File: src/rtl/siso_shift_ext.sv
// Universal shift register: DEPTH stages of WIDTH bits with hold, shift-right, shift-left and
// parallel-load modes, per-stage valid tracking and registered serial outputs at both ends.
module siso_shift_ext #(
  parameter int unsigned WIDTH = 1,
  parameter int unsigned DEPTH = 4,
  localparam int unsigned CW = $clog2(DEPTH + 1)
) (
  input  logic                   clk,
  input  logic                   clr_n,
  input  logic                   en,
  input  logic                   flush,
  input  logic [1:0]             mode,
  input  logic [WIDTH-1:0]       sin_r,
  input  logic [WIDTH-1:0]       sin_l,
  input  logic [WIDTH*DEPTH-1:0] pin,
  output logic [WIDTH*DEPTH-1:0] pout,
  output logic [WIDTH-1:0]       sout_r,
  output logic [WIDTH-1:0]       sout_l,
  output logic                   sout_vld,
  output logic [CW-1:0]          cnt,
  output logic                   full,
  output logic                   empty
);

  typedef enum logic [1:0] {
    ModeHold  = 2'b00,
    ModeRight = 2'b01,
    ModeLeft  = 2'b10,
    ModeLoad  = 2'b11
  } mode_e;

  logic [DEPTH-1:0][WIDTH-1:0] r_stage, w_stage_d;
  logic [DEPTH-1:0]            r_vld, w_vld_d;
  logic [WIDTH-1:0]            r_sout_r, w_sout_r_d;
  logic [WIDTH-1:0]            r_sout_l, w_sout_l_d;
  logic                        r_sout_vld, w_sout_vld_d;
  logic [CW-1:0]               w_cnt;

  always_comb begin
    w_stage_d    = r_stage;
    w_vld_d      = r_vld;
    w_sout_r_d   = r_sout_r;
    w_sout_l_d   = r_sout_l;
    w_sout_vld_d = 1'b0;
    if (flush) begin
      w_stage_d  = '0;
      w_vld_d    = '0;
      w_sout_r_d = '0;
      w_sout_l_d = '0;
    end else if (en) begin
      unique case (mode_e'(mode))
        ModeHold: ;
        ModeRight: begin
          w_stage_d    = {sin_r, r_stage[DEPTH-1:1]};
          w_vld_d      = {1'b1, r_vld[DEPTH-1:1]};
          w_sout_r_d   = r_stage[0];
          w_sout_vld_d = r_vld[0];
        end
        ModeLeft: begin
          w_stage_d    = {r_stage[DEPTH-2:0], sin_l};
          w_vld_d      = {r_vld[DEPTH-2:0], 1'b1};
          w_sout_l_d   = r_stage[DEPTH-1];
          w_sout_vld_d = r_vld[DEPTH-1];
        end
        ModeLoad: begin
          w_stage_d = pin;
          w_vld_d   = '1;
        end
        default: ;
      endcase
    end
  end

  always_ff @(posedge clk or negedge clr_n) begin
    if (!clr_n) begin
      r_stage    <= '0;
      r_vld      <= '0;
      r_sout_r   <= '0;
      r_sout_l   <= '0;
      r_sout_vld <= 1'b0;
    end else begin
      r_stage    <= w_stage_d;
      r_vld      <= w_vld_d;
      r_sout_r   <= w_sout_r_d;
      r_sout_l   <= w_sout_l_d;
      r_sout_vld <= w_sout_vld_d;
    end
  end

  // Valid mask may be non-contiguous after mixed shifts, so count every bit.
  always_comb begin
    w_cnt = '0;
    for (int i = 0; i < DEPTH; i++) begin
      w_cnt = w_cnt + CW'(r_vld[i]);
    end
  end

  assign pout     = r_stage;
  assign sout_r   = r_sout_r;
  assign sout_l   = r_sout_l;
  assign sout_vld = r_sout_vld;
  assign cnt      = w_cnt;
  assign full     = (w_cnt == CW'(DEPTH));
  assign empty    = (w_cnt == '0);

endmodule

File: config.mk
export PLATFORM = ihp-sg13g2
export DESIGN_NAME = siso_shift_ext
export DESIGN_NICKNAME = d
export VERILOG_FILES = /design/src/rtl/siso_shift_ext.sv
export SDC_FILE = /design/constraint.sdc
export NUM_CORES = 1
export LEC_CHECK = 0
export BUFFER_PORTS_ARGS = -buffer_cell sg13g2_buf_2
export CORE_AREA = 20 20 83 86
export CTS_CLUSTER_SIZE = 7
export DETAILED_ROUTE_END_ITERATION = 6
export DIE_AREA = 0 0 103 106
export SLEW_MARGIN = 20
export SYNTH_ARGS = -nofsm -noshare
export SYNTH_HDL_FRONTEND = slang
export SYNTH_SLANG_ARGS = --single-unit
File: constraint.sdc
create_clock -name clk -period 1.02 [get_ports clk]
set_input_delay 0.102 -clock clk [delete_from_list [all_inputs] [get_ports clk]]
set_output_delay 0.102 -clock clk [all_outputs]
set_load 0.02 [all_outputs]
==> run summary <==
Multiplexer area fraction after synthesis: 0%
P per Cell Area: 646 nW/um2
Sequential area share after synthesis: 44.6%
Die ar.: 10900 um2
Overflow after GRT: 0
DRC errors left: 0
Clk Latency, worst-skew pair: 160 ps
Main combinational cell family by area after synthesis: simple AND/OR/NAND/NOR gates
Wire length on Metal3: 1.27 mm
First-pass GRT wire length: 4.41 mm
Period utilization: 91.4%
DR vias: 675
Gate Count Post-Synth: 82
Total track usage: 3.68%
Clock Sinks: 11
Post-Syn Area: 1210 um2
Simple-gate share of the synthesized area: 27.9%
Metal4 wire length: 102 um
Row count: 16
Buffers added on ports: 23
Clk buf depth: 2
Syn Nets: 94
Syn-to-layout area delta: 22.1%
CP Max Fanout: 4
Final cell count without fillers: 113
Slew Limit Fails: 0
Maximum VDD drop: 4.05 mV
Clock transition at the registers of the reported paths: 70 ps
Die width: 103 um
CP endpoint kind: primary output
Core Util, Final: 39.1%
Post-DP HPWL: 2.11 mm
Kind of critical path: reg2out
Inserted Diodes: 0
CTS tree: done
Routed length on Metal2: 1.35 mm
Share of layout cells above drive strength 1: 33.6%
Metal3 Usage GRT: 6.16%
Tap cells: 0
GR Util Metal4: 0%
LEAKAGE: 147 nW
Layout Nets: 126
First-pass DRT Iterations: 4
Critical path arrival: 830 ps
Xor/xnor share of the synthesized area: 3.60%
Max_cap viols: 0
Gpl congestion: 0.539
Complex-gate fraction of the synthesized area: 15.3%
Status: completed
Type of origin of the critical path: register
Max-fanout violation count: 0
Yosys warns: 1
Max H-tree Level: 1
Final wirelength: 2.73 mm
Initial detailed-routing violation count: 60
Hold_buf cts: 0
Min Tclk post-route: 932 ps
Die height: 106 um
Avg Inst Size Synth: 14.7 um2
Max Freq: 1070 MHz
Root Buffer Master: buf_2
Yosys cell types: 19
Metal2 Use GR: 8.97%
Initial antenna violation count: 0
Pin count of the biggest net entering global routing: 9
Post-DRT Antenna Nets: 0
Slew headroom: 89.8%
Initial Util: 32.0%
Flops & latches, synth: 11
Cts bufs inserted: 3
Ports: 24
Worst-margin pin slew: 255 ps
Vias in the first global route: 715
Final setup vio count: 0
Routed WL per cell: 24.1 um
Global route hottest layer: Metal2
Worst Hold Class: in2reg
Core box area: 3770 um2
Required time of the worst setup path: 920 ps
Vias per std cell: 5.97
Clk_skew: 0.494 ps
DP Cell Count: 106
Fin. Hold Viols: 0
## metal layers
metal / up-vias / part of all wire [%]
Metal1: 351 / -
Metal2: 296 / 50
Metal3: 28 / 47
Metal4: 0 / 3.7
Metal5: - / 0
## placed cells by master, fill, tap and decap left out
cell | netlist | layout
a221oi_1 | 4 | 4
xor2_1 | 1 | 1
inv_2 | 0 | 3
o21ai_1 | 5 | 5
nand2_1 | 9 | 9
nand3_1 | 6 | 6
buf_2 | 0 | 26
dfrbpq_1 | 11 | 7
inv_1 | 5 | 3
nor2_2 | 2 | 2
nor3_2 | 0 | 1
a21oi_2 | 0 | 1
buf_1 | 2 | 9
a22oi_1 | 5 | 5
dfrbpq_2 | 0 | 4
xnor2_1 | 2 | 2
nand2b_1 | 5 | 5
nor3_1 | 3 | 2
a21oi_1 | 3 | 2
nor2_1 | 13 | 13
nor4_2 | 0 | 1
nor2b_1 | 2 | 2
## where the power goes
part           switching [mW]  internal, mW
Clock                  0.0987        0.0620
Sequential             0.0146         0.608
Combinational           0.100        0.0699
Total                   0.213         0.740
## synthesized netlist by cell type
cell	number	area [um2]
nor2_1	13	94.3
dfrbpq_1	11	539
nand2_1	9	65.3
nand3_1	6	54.4
a22oi_1	5	54.2
inv_1	5	27.2
nand2b_1	5	45.4
o21ai_1	5	45.4
a221oi_1	4	58.1
a21oi_1	3	27.2
nor3_1	3	27.2
buf_1	2	14.5
buf_8	2	47.2
nor2_2	2	21.8
nor2b_1	2	18.1
xnor2_1	2	29.0
buf_4	1	14.5
nor4_1	1	10.9
xor2_1	1	14.5
## critical path, cell delays in order (launching register included)
cell and delay [ps]:
dfrbpq_2 220, inv_2 50, o21ai_1 120, a21oi_2 80, nor3_2 80, buf_2 120
## layout make-up
type                       count  area (um2)
multi-input combinational     61         590
clock buffer                   3        27.2
sequential                    11         546
fill                         264        2300
inverter                       5        32.7
clock inverter                 1        5.44
timing repair buffer          32         274
## kinds of logic after synthesis
group,count (synthesis)
AO/OA/AOI/OAI,17
XOR/XNOR,3
buffers and inverters,10
flip-flops,11
AND/OR/NAND/NOR,41
## registers in the layout, indices dropped and copies added (netlist names)
name      cells
r_vld         4
sout_vld      1
pout          4
sout_l        1
sout_r        1
## metrics by stage
step / cell area [um2] / setup TNS, ps / hold WS [ps] / power (mW) / setup WS, ps
4_1_cts: 1430 / 0 / 93.4 / 0.945 / 3.15
3_3_place_gp: 1380 / 0 / 275 / 0.786 / 196
3_5_place_dp: 1380 / 0 / 274 / 0.790 / 163
5_1_grt: 1480 / -1.69 / 98.7 / 0.992 / -1.69
6_report: 1480 / 0 / 97.7 / 0.954 / 87.6
2_1_floorplan: 1210 / 0 / 161 / 0.731 / 8.79
## final timing paths
check / endpoint / cells past startpoint / from / slack (ps)
hold / removal: r_vld[3] / 2 / flush / 100
setup reg to reg: r_vld[2] / 4 / r_vld[1] / 320
max in group asynchronous: sout_vld / 2 / clr_n / 600
hold reg to reg: sout_l / 2 / sout_l / 310
min in group asynchronous: pout[1] / 1 / clr_n / 160
setup / recovery: cnt[1] / 5 / r_vld[3] / 90
## what timing repair did
item                       in CTS  in global routing
pin swaps                       0                  3
setup buffers                   0                  3
gates resized for setup         3                  7
setup endpoints to repair       1                  3
Power figures use the tool's default switching activity.
